## src/rtl/disp_pkg.sv

```systemverilog
// Shared types and constants for the countdown display sequencer.
package disp_pkg;

    localparam int unsigned DIGIT_W = 4;
    localparam int unsigned OP_W    = 3;

    // Operation symbol codes understood by the seven-segment driver
    localparam logic [OP_W-1:0] OP_T = OP_W'(0);
    localparam logic [OP_W-1:0] OP_A = OP_W'(1);
    localparam logic [OP_W-1:0] OP_C = OP_W'(2);
    localparam logic [OP_W-1:0] OP_B = OP_W'(3);

    typedef enum logic [1:0] {
        ST_IDLE   = 2'd0,
        ST_SYMBOL = 2'd1,
        ST_COUNT  = 2'd2
    } state_e;

    // Control payload presented to the seven-segment driver
    typedef struct packed {
        logic               en;
        logic               disp_mode;
        logic [OP_W-1:0]    op_code;
        logic [DIGIT_W-1:0] digit_val;
    } disp_ctrl_t;

endpackage

```

## src/rtl/countdown_disp_ctrl_if.sv

```systemverilog
// Request / display-control bundle between the requester and the sequencer.
interface countdown_disp_ctrl_if;
    import disp_pkg::*;

    logic               i_start;
    logic [OP_W-1:0]    i_op_code;
    logic [DIGIT_W-1:0] i_count;
    logic               i_abort;
    logic               o_busy;
    logic               o_done;
    logic               o_en;
    logic               o_disp_mode;
    logic [OP_W-1:0]    o_op_code;
    logic [DIGIT_W-1:0] o_digit_val;

    // Requester side
    modport master (
        output i_start, i_op_code, i_count, i_abort,
        input  o_busy, o_done, o_en, o_disp_mode, o_op_code, o_digit_val
    );

    // Sequencer side
    modport slave (
        input  i_start, i_op_code, i_count, i_abort,
        output o_busy, o_done, o_en, o_disp_mode, o_op_code, o_digit_val
    );
endinterface

```

## src/rtl/tick_prescaler.sv

```systemverilog
// Clear-able 0..limit-1 counter with terminal-count pulse and half-period flag.
// half_c reflects the count value that will be held after the coming edge,
// so a consumer can register it alongside its own next-state.
module tick_prescaler #(
    parameter  int unsigned MAX_CNT = 8,
    localparam int unsigned CW      = $clog2(MAX_CNT + 1)
) (
    input  logic          clk,
    input  logic          rst_n,
    input  logic          clr,
    input  logic [CW-1:0] limit,
    output logic          tc_c,
    output logic          half_c
);

    logic [CW-1:0] cnt_q;
    logic [CW-1:0] cnt_d;

    // Next count: wrap on terminal count, hold at zero while cleared
    always_comb begin
        tc_c   = (cnt_q == (limit - CW'(1)));
        cnt_d  = (clr || tc_c) ? '0 : (cnt_q + CW'(1));
        half_c = (cnt_d >= (limit >> 1));
    end

    // Count register
    always_ff @(posedge clk or negedge rst_n) begin
        if (!rst_n) begin
            cnt_q <= '0;
        end else begin
            cnt_q <= cnt_d;
        end
    end

endmodule

```

## src/rtl/countdown_disp_ctrl.sv

```systemverilog
// Countdown display sequencer: shows an op symbol, then counts a digit down
// once per second, pulsing done on expiry.
// Optional feature macro: COUNTDOWN_BLINK_EN (blink the display during the
// last four seconds of the countdown).
module countdown_disp_ctrl
    import disp_pkg::*;
#(
    parameter int unsigned SYM_CYC = 100_000_000,
    parameter int unsigned SEC_CYC = 100_000_000
) (
    input logic                  clk,
    input logic                  rst_n,
    countdown_disp_ctrl_if.slave bus
);

    localparam int unsigned PRE_MAX = (SYM_CYC > SEC_CYC) ? SYM_CYC : SEC_CYC;
    localparam int unsigned LIM_W   = $clog2(PRE_MAX + 1);

    state_e     state_q;
    state_e     state_d;
    disp_ctrl_t disp_q;
    disp_ctrl_t disp_d;
    logic       busy_q;
    logic       busy_d;
    logic       done_q;
    logic       done_d;

    logic [LIM_W-1:0] limit_c;
    logic             pre_clr_c;
    logic             pre_tc_c;
    logic             pre_half_c;

    // One prescaler shared by both timed states; its limit follows the state
    assign limit_c   = (state_q == ST_SYMBOL) ? LIM_W'(SYM_CYC) : LIM_W'(SEC_CYC);
    assign pre_clr_c = (state_q == ST_IDLE) || bus.i_abort;

    tick_prescaler #(
        .MAX_CNT (PRE_MAX)
    ) u_prescaler (
        .clk    (clk),
        .rst_n  (rst_n),
        .clr    (pre_clr_c),
        .limit  (limit_c),
        .tc_c   (pre_tc_c),
        .half_c (pre_half_c)
    );

`ifndef COUNTDOWN_BLINK_EN
    logic unused_pre_half;
    assign unused_pre_half = pre_half_c;
`endif

    // Next state and next registered outputs
    always_comb begin
        state_d = state_q;
        disp_d  = disp_q;
        done_d  = 1'b0;
        busy_d  = 1'b0;

        if (bus.i_abort) begin
            state_d = ST_IDLE;
        end else begin
            case (state_q)
                ST_IDLE: begin
                    if (bus.i_start) begin
                        state_d          = ST_SYMBOL;
                        disp_d.op_code   = bus.i_op_code;
                        disp_d.digit_val = bus.i_count;
                    end
                end
                ST_SYMBOL: begin
                    if (pre_tc_c) begin
                        state_d = ST_COUNT;
                    end
                end
                ST_COUNT: begin
                    if (pre_tc_c) begin
                        if (disp_q.digit_val != '0) begin
                            disp_d.digit_val = disp_q.digit_val - DIGIT_W'(1);
                        end else begin
                            done_d  = 1'b1;
                            state_d = ST_IDLE;
                        end
                    end
                end
                default: state_d = ST_IDLE;
            endcase
        end

        busy_d           = (state_d != ST_IDLE);
        disp_d.disp_mode = (state_d == ST_COUNT);
        disp_d.en        = busy_d;
`ifdef COUNTDOWN_BLINK_EN
        if ((state_d == ST_COUNT) && (disp_d.digit_val <= DIGIT_W'(3)) && pre_half_c) begin
            disp_d.en = 1'b0;
        end
`endif
    end

    // State register
    always_ff @(posedge clk or negedge rst_n) begin
        if (!rst_n) begin
            state_q <= ST_IDLE;
        end else begin
            state_q <= state_d;
        end
    end

    // Output registers
    always_ff @(posedge clk or negedge rst_n) begin
        if (!rst_n) begin
            disp_q <= '0;
            busy_q <= 1'b0;
            done_q <= 1'b0;
        end else begin
            disp_q <= disp_d;
            busy_q <= busy_d;
            done_q <= done_d;
        end
    end

    assign bus.o_busy      = busy_q;
    assign bus.o_done      = done_q;
    assign bus.o_en        = disp_q.en;
    assign bus.o_disp_mode = disp_q.disp_mode;
    assign bus.o_op_code   = disp_q.op_code;
    assign bus.o_digit_val = disp_q.digit_val;

endmodule

```

## src/flat_wrapper.sv

```systemverilog
// flat-port wrapper written by rule: the top's interface ports become plain ports
module countdown_disp_ctrl_flat import disp_pkg::*;
#(
    parameter int unsigned SYM_CYC = 100_000_000,
    parameter int unsigned SEC_CYC = 100_000_000
)
  (clk, rst_n, bus_i_start, bus_i_op_code, bus_i_count, bus_i_abort, bus_o_busy, bus_o_done, bus_o_en, bus_o_disp_mode, bus_o_op_code, bus_o_digit_val);
  countdown_disp_ctrl_if bus_i ();
  input logic clk;
  input logic rst_n;
  input wire logic [$bits(bus_i.i_start)-1:0] bus_i_start;
  input wire logic [$bits(bus_i.i_op_code)-1:0] bus_i_op_code;
  input wire logic [$bits(bus_i.i_count)-1:0] bus_i_count;
  input wire logic [$bits(bus_i.i_abort)-1:0] bus_i_abort;
  output wire logic [$bits(bus_i.o_busy)-1:0] bus_o_busy;
  output wire logic [$bits(bus_i.o_done)-1:0] bus_o_done;
  output wire logic [$bits(bus_i.o_en)-1:0] bus_o_en;
  output wire logic [$bits(bus_i.o_disp_mode)-1:0] bus_o_disp_mode;
  output wire logic [$bits(bus_i.o_op_code)-1:0] bus_o_op_code;
  output wire logic [$bits(bus_i.o_digit_val)-1:0] bus_o_digit_val;
  assign bus_i.i_start = bus_i_start;
  assign bus_i.i_op_code = bus_i_op_code;
  assign bus_i.i_count = bus_i_count;
  assign bus_i.i_abort = bus_i_abort;
  assign bus_o_busy = bus_i.o_busy;
  assign bus_o_done = bus_i.o_done;
  assign bus_o_en = bus_i.o_en;
  assign bus_o_disp_mode = bus_i.o_disp_mode;
  assign bus_o_op_code = bus_i.o_op_code;
  assign bus_o_digit_val = bus_i.o_digit_val;
  countdown_disp_ctrl #(.SYM_CYC(SYM_CYC), .SEC_CYC(SEC_CYC)) u_core (.clk(clk), .rst_n(rst_n), .bus(bus_i));
endmodule
```

## config.mk

```make
export PLATFORM = asap7
export DESIGN_NAME = countdown_disp_ctrl_flat
export DESIGN_NICKNAME = d
export VERILOG_FILES = /design/src/rtl/disp_pkg.sv /design/src/rtl/countdown_disp_ctrl_if.sv /design/src/rtl/tick_prescaler.sv /design/src/rtl/countdown_disp_ctrl.sv /design/src/flat_wrapper.sv
export SDC_FILE = /design/constraint.sdc
export NUM_CORES = 1
export LEC_CHECK = 0
export ABC_AREA = 1
export BUFFER_PORTS_ARGS = -buffer_cell BUFx2_ASAP7_75t_R
export CORE_MARGIN = 1
export CORE_UTILIZATION = 25
export CORNER = BC
export DETAILED_ROUTE_END_ITERATION = 7
export PLACE_DENSITY = 0.48
export SYNTH_ARGS = -nofsm -noshare
export SYNTH_HDL_FRONTEND = slang
export SYNTH_SLANG_ARGS = --single-unit
```

## constraint.sdc

```tcl
# times in ps, capacitances in fF
create_clock -name clk -period 400 [get_ports clk]
set_input_delay 0 -clock clk [delete_from_list [all_inputs] [get_ports clk]]
set_output_delay 0 -clock clk [all_outputs]
set_load 1 [all_outputs]
```

==> impl_metrics.py, run 1 <==
metrics = {
    "placement": {
        "placed_area_um2": 41.38,
        "hpwlAfterDp_um": 468.3,
        "io_buffers": 21,
        "place_ws_ps": 169.5,
        "place_congestion": 0.5390,
    },
    "setup_path": {
        "cp_max_fo": 14,
        "start_kind": "flop",
        "rr_startpoint": "u_core.u_prescaler.cnt_q[9]",
        "critPathCaptureType": "flop",
        "worstSetupStartpoint": "u_core.u_prescaler.cnt_q[9]",
        "slowest_stage": "DFFASRHQNx1",
        "crit_chain": "NAND2x1, NOR2x1, NAND2x1, NOR2x1, NAND2x2, NAND2x2, INVx4, AND3x2",
        "cp-endpoint": "u_core.u_prescaler.cnt_q[8]",
        "arrival_ps": 264,
        "r2r_cells": 8,
        "r2r_slack_ps": 166,
        "worst-setup-path-type": "flop to flop",
        "required_ps": 430,
        "r2r-end": "u_core.u_prescaler.cnt_q[8]",
        "cpPeakStageDelay_ps": 58,
    },
    "timing": {
        "fin_worst_skew_ps": 3.102,
        "grt_setup_unrepaired": "no",
        "slew_headroom_pct": 59.55,
        "finalCritPeriodShare_pct": 58.60,
        "drv_slew": 0,
        "period_minus_slack_ps": 234.4,
        "hold_viol": 0,
        "setup_violations": 0,
        "worst_pin_slew_ps": 129.5,
        "fin_setup_tns_ps": 0,
        "fmax_mhz": 4266,
        "fin_ws_ps": 165.6,
    },
    "clock_network": {
        "clock-root-buffer": "BUFx4",
        "clkSinkCount": 38,
        "post_cts_resized": 0,
        "clock_path_buffers": 2,
        "cts_tree": "built",
        "clkTransAtPathRegs_ps": 18,
        "htree_levels": 2,
        "numCtsBuffers": 5,
        "clkLatencyLatePin_ps": 42,
    },
    "global_routing": {
        "grt_pass1_vias": 2205,
        "grt.overflow.total": 0,
        "grt_usage_pct": 4.093,
        "grt_max_degree": 39,
        "grt_first_pass_wirelength_um": 1039,
    },
    "drt": {
        "drt-m2-wl_um": 288,
        "drc": 0,
        "wirelength_um": 630,
        "via_per_inst": 5.433,
        "antenna_left": 0,
        "vias": 2369,
        "dr_wl_m4_um": 38,
        "drt_pass1_iterations": 3,
        "wl_per_cell_um": 1.445,
        "drtIter0Drc": 18,
        "wl_m3_um": 292,
    },
    "floorplanning": {
        "boundaryPins": 22,
        "initial_core_util_pct": 25.45,
        "die_w_um": 14.04,
        "rows": 44,
        "core_um2": 142.4,
        "die_area_um2": 197.1,
        "die_h_um": 14.04,
    },
    "synth": {
        "synthCells": 264,
        "ys_seq_elements": 38,
        "yosysUniqueCellTypes": 28,
        "yosys-top-cells-area": "DFFASRHQNx1 (40%), NOR2x1 (11%), NAND2x1 (6.3%)",
        "netlist_area_um2": 36.25,
        "syn_avg_cell_area_um2": 0.1373,
        "synth_top_area_share_pct": 39.74,
        "ys_warn_count": 1,
        "synth_area_leader_cell": "DFFASRHQNx1",
        "yosysSeqAreaShare_pct": 39.74,
    },
    "finish": {
        "finish.net_count": 358,
        "synthToLayoutAreaGrowth_pct": 21.52,
        "num_antenna_cells": 0,
        "stdcell_area_um2": 44.05,
        "drive_above_1_share_pct": 30.75,
    },
    "power": {
        "powerDensity_mw_per_mm2": 6064,
        "vdd_ir_drop_max_v": 0.001502,
        "p_leak_nw": 19.78,
    },
    "run_status": {
        "status": "finished clean",
    },
    "flow_run": {
        "drv_cap": 0,
    },
    "worst_hold_path": {
        "hp-class": "primary input to asynchronous set/reset pin",
    },
}
==> worst min path at each step <==
stage	startpoint	slack, ps	end	cells past startpoint
6_report	rst_n	1	u_core.bus.o_digit_val[1]	3
3_5_place_dp	bus_i_op_code[0]	15	u_core.bus.o_op_code[0]	2
3_3_place_gp	bus_i_op_code[0]	15	u_core.bus.o_op_code[0]	2
2_1_floorplan	rst_n	-17	u_core.bus.o_digit_val[0]	0
4_1_cts	bus_i_abort	3	u_core.u_prescaler.cnt_q[0]	5
5_1_grt	bus_i_abort	4	u_core.u_prescaler.cnt_q[0]	5
==> cell usage in the layout, fill, tap and decap left out, drive strengths merged <==
master     count
AND3          22
NAND2         34
OAI21          4
AOI21         11
BUF           52
OR5            1
AND2           7
TIEHI         38
NOR2          54
NAND3          6
NOR3           5
AND4           3
OA21           7
AO21          13
DFFASRHQN     38
OR2            1
INV           43
OR4            3
XOR2           6
==> power breakdown <==
part / internal [mW] / switching (mW)
Combinational: 0.0259 / 0.0294
Clock: 0.0611 / 0.0480
Sequential: 0.0962 / 0.00644
Total: 0.183 / 0.0839
==> state kept, by name (all words and copies together), names as in the netlist <==
name	count
u_core.state_q	1
u_core.u_prescaler.cnt_q	27
u_core.bus.o_en	1
u_core.bus.o_done	1
u_core.bus.o_disp_mode	1
u_core.bus.o_digit_val	4
u_core.bus.o_op_code	3
==> synthesized netlist by cell type, drive strengths merged <==
| master | number |
|---|---|
| NOR3 | 5 |
| NAND3 | 6 |
| AND2 | 7 |
| AOI21 | 11 |
| OR2 | 1 |
| NOR2 | 54 |
| DFFASRHQN | 38 |
| NAND2 | 34 |
| OAI21 | 4 |
| OA21 | 7 |
| AND3 | 22 |
| TIEHI | 1 |
| BUF | 5 |
| OR4 | 3 |
| XOR2 | 6 |
| AND4 | 3 |
| INV | 43 |
| OR5 | 1 |
| AO21 | 13 |
==> metrics by stage <==
stage,hold WS (ps),util [%],std cells,power (mW)
4_1_cts,3.404,30.93,436,0.2700
2_1_floorplan,-16.90,-,301,0.1396
3_5_place_dp,15.29,29.05,405,0.1526
3_3_place_gp,15.33,29.05,405,0.1524
5_1_grt,4.104,30.93,436,0.2765
6_report,1.157,30.93,436,0.2671
==> critical path, delay by kind of cell, from the launching register on <==
family	cells	cell delay, ps
buffers and inverters	1	25
and+or+nand+nor	7	133
DFF	1	58
==> what timing repair did <==
item,4_1_cts,5_1_grt
hold buffers,23,0
hold endpoints to repair,49,0
setup buffers,0,0
==> logic make-up after synthesis <==
logic type	after synthesis	synth area share [%]
and+or+nand+nor	136	40.31
xor gates and xnor gates	6	2.655
other	1	0.1207
buffers and inverters	48	7.241
AOI/OAI and AO/OA	35	9.936
DFF	38	39.74
==> per-layer routing <==
layer  vias up  GRT usage, %  part of all wire, %
M1         953             -                    -
M2        1331         9.941                   46
M3          75         7.731                   46
M4          10         1.356                  6.0
M5           0        0.9293                  1.7
M6           0             0                    0
M7           -             0                    0
==> layout make-up <==
type                    instances  area [um^2]
clock buffers                   8       0.9914
fillers                       685        98.37
inverters                      43        2.041
multi-input cells             177        19.17
flip-flops and latches         38        14.41
well taps                      88        2.566
tie cells                      38        1.662
repair buffers                 44        3.208
(Power assumes the default switching activity.)
==> run 2, diff against run 1 <==
==> constraint.sdc (replaced) <==
# times in ps, capacitances in fF
create_clock -name clk -period 220 [get_ports clk]
set_input_delay 0 -clock clk [delete_from_list [all_inputs] [get_ports clk]]
set_output_delay 0 -clock clk [all_outputs]
set_load 1 [all_outputs]
==> impl_metrics.py, run 2 (same netlist as run 1, synthesis figures left out) <==
metrics = {
    "run_status": {
        "status": "complete, but fails checks",
        "failed_checks": "hold timing",
    },
    "floorplanning": {
        "core_um2": 142.4,
        "rows": 44,
        "die_area_um2": 197.1,
        "die_h_um": 14.04,
        "boundaryPins": 22,
        "die_w_um": 14.04,
        "initial_core_util_pct": 25.45,
    },
    "timing": {
        "finalCritPeriodShare_pct": 95.37,
        "whs_ps": -0.2508,
        "grt_setup_unrepaired": "no",
        "fmax_mhz": 4766,
        "drv_slew": 0,
        "worst_pin_slew_ps": 132.4,
        "period_minus_slack_ps": 209.8,
        "slew_headroom_pct": 58.61,
        "fin_setup_tns_ps": 0,
        "setup_violations": 0,
        "fin_worst_skew_ps": 3.035,
        "hold_viol": 1,
    },
    "finish": {
        "num_antenna_cells": 0,
        "multi_input_area_um2": 19.17,
        "final_common_cell": "NOR2x1",
        "fin_cells": 448,
        "seqCellArea_um2": 14.41,
        "synthToLayoutAreaGrowth_pct": 24.22,
        "finish.net_count": 372,
        "largest_reg_flops": 27,
        "drive_above_1_share_pct": 33.06,
        "mostFrequentLayoutCells": "NOR2x1 (45), BUFx2 (44), DFFASRHQNx1 (38), TIEHIx1 (38), INVx1 (35)",
        "largest-register": "u_core.u_prescaler.cnt_q",
        "nFillCells": 676,
    },
    "placement": {
        "hpwlAfterDp_um": 485,
        "io_buffers": 21,
        "place_inst": 417,
        "place_congestion": 0.5410,
    },
    "global_routing": {
        "grt_max_degree": 39,
        "grt_pass1_vias": 2338,
        "grt_usage_pct": 4.326,
        "grt_first_pass_wirelength_um": 1096,
        "grt.overflow.total": 0,
    },
    "setup_path": {
        "r2r_slack_ps": 10,
        "required_ps": 249,
        "start_kind": "flop",
        "r2r_cells": 8,
        "arrival_ps": 238,
        "critPathCaptureType": "flop",
        "worst-setup-path-type": "flop to flop",
        "cp_max_fo": 6,
    },
    "clock_network": {
        "clock_path_buffers": 2,
        "post_cts_resized": 0,
        "htree_levels": 2,
        "numCtsBuffers": 5,
        "clkSinkCount": 38,
        "cts_tree": "built",
        "clkLatencyLatePin_ps": 42,
        "clkTransAtPathRegs_ps": 16,
        "clock-root-buffer": "BUFx4",
    },
    "drt": {
        "wirelength_um": 641,
        "antenna_left": 0,
        "wl_per_cell_um": 1.431,
        "via_per_inst": 5.335,
        "drt_pass1_iterations": 2,
        "drc": 0,
        "drtIter0Drc": 23,
        "vias": 2390,
    },
    "worst_hold_path": {
        "hp-class": "primary input to asynchronous set/reset pin",
    },
    "power": {
        "combinationalPowerShare_pct": 23.0,
        "intPower_uw": 298.9,
        "p_switching_uw": 148.3,
        "p_leak_nw": 21.63,
        "powerDensity_mw_per_mm2": 9934,
        "p_sw_share_pct": 33.16,
        "vdd_ir_drop_max_v": 0.003098,
        "power.share.sequential_pct": 41.8,
        "clkPwrFrac_pct": 35.2,
    },
    "flow_run": {
        "drv_cap": 0,
    },
}
## run 2: changes by cell type in the layout (fill, tap and decap cells not counted)
cell | previous run | this run
BUFx3 | 0 | 13
BUFx12 | 1 | 0
BUFx2 | 45 | 44
BUFx6f | 0 | 1
## run 2: worst paths after layout
| kind | endpoint | start |
|---|---|---|
| max | u_core.u_prescaler.cnt_q[20] | u_core.u_prescaler.cnt_q[1] |
| min | u_core.bus.o_digit_val[1] | rst_n |
| max reg2reg | u_core.u_prescaler.cnt_q[20] | u_core.u_prescaler.cnt_q[1] |
| min reg2reg | u_core.u_prescaler.cnt_q[21] | u_core.u_prescaler.cnt_q[21] |
| max in group asynchronous | u_core.u_prescaler.cnt_q[10] | rst_n |
| min in group clk | u_core.u_prescaler.cnt_q[0] | bus_i_abort |
## run 2: critical path, cell delays in order, from the launching register on
cell and delay, ps:
DFFASRHQNx1 51, NOR2x2 15, NAND2x2 20, NOR2x2 18, NAND2x2 20, NOR2x2 19
AND2x4 22, XOR2x2 22, NOR2x2 7
## run 2: final cells by class
type,instances,share of cell area (%)
clock buffers,6,1.522
well taps,88,5.699
flip-flops and latches,38,31.99
inverters,43,4.534
tie cells,38,3.692
repair buffers,58,9.974
multi-input cells,177,42.58
## run 2: metrics by stage
| stage | util, % | total power [mW] | setup WS, ps | cell area (um^2) |
|---|---|---|---|---|
| global placement | 29.83 | 0.2788 | 14.69 | 42.49 |
| CTS | 31.49 | 0.4531 | 7.514 | 44.85 |
| floorplan | - | 0.2538 | 18.30 | 37.86 |
| global route | 31.61 | 0.4675 | 1.243 | 45.02 |
| finish | 31.61 | 0.4473 | 10.18 | 45.02 |
| detailed placement | 29.83 | 0.2793 | 11.60 | 42.49 |
## run 2: what timing repair did
item	CTS	global route
endpoints found under the setup margin	0	1
hold buffers	23	0
setup buffers	0	2
hold endpoints to repair	50	0
## run 2: power groups by stage
stage | clock network (mW) | logic, mW | registers [mW]
finish | 0.157 | 0.103 | 0.187
detailed placement | 0 | 0.0877 | 0.192
floorplan | 0 | 0.0638 | 0.190
global route | 0.171 | 0.109 | 0.187
global placement | 0 | 0.0875 | 0.191
CTS | 0.163 | 0.103 | 0.187
## run 2: metal layers
metal  routed length (um)  vias up  global-route usage [%]
M7                      0        -                       0
M6                      0        0                       0
M5                     14        0                   1.246
M4                     33       12                   1.437
M3                    304       56                   8.404
M2                    289     1343                   10.01
M1                      -      979                       -
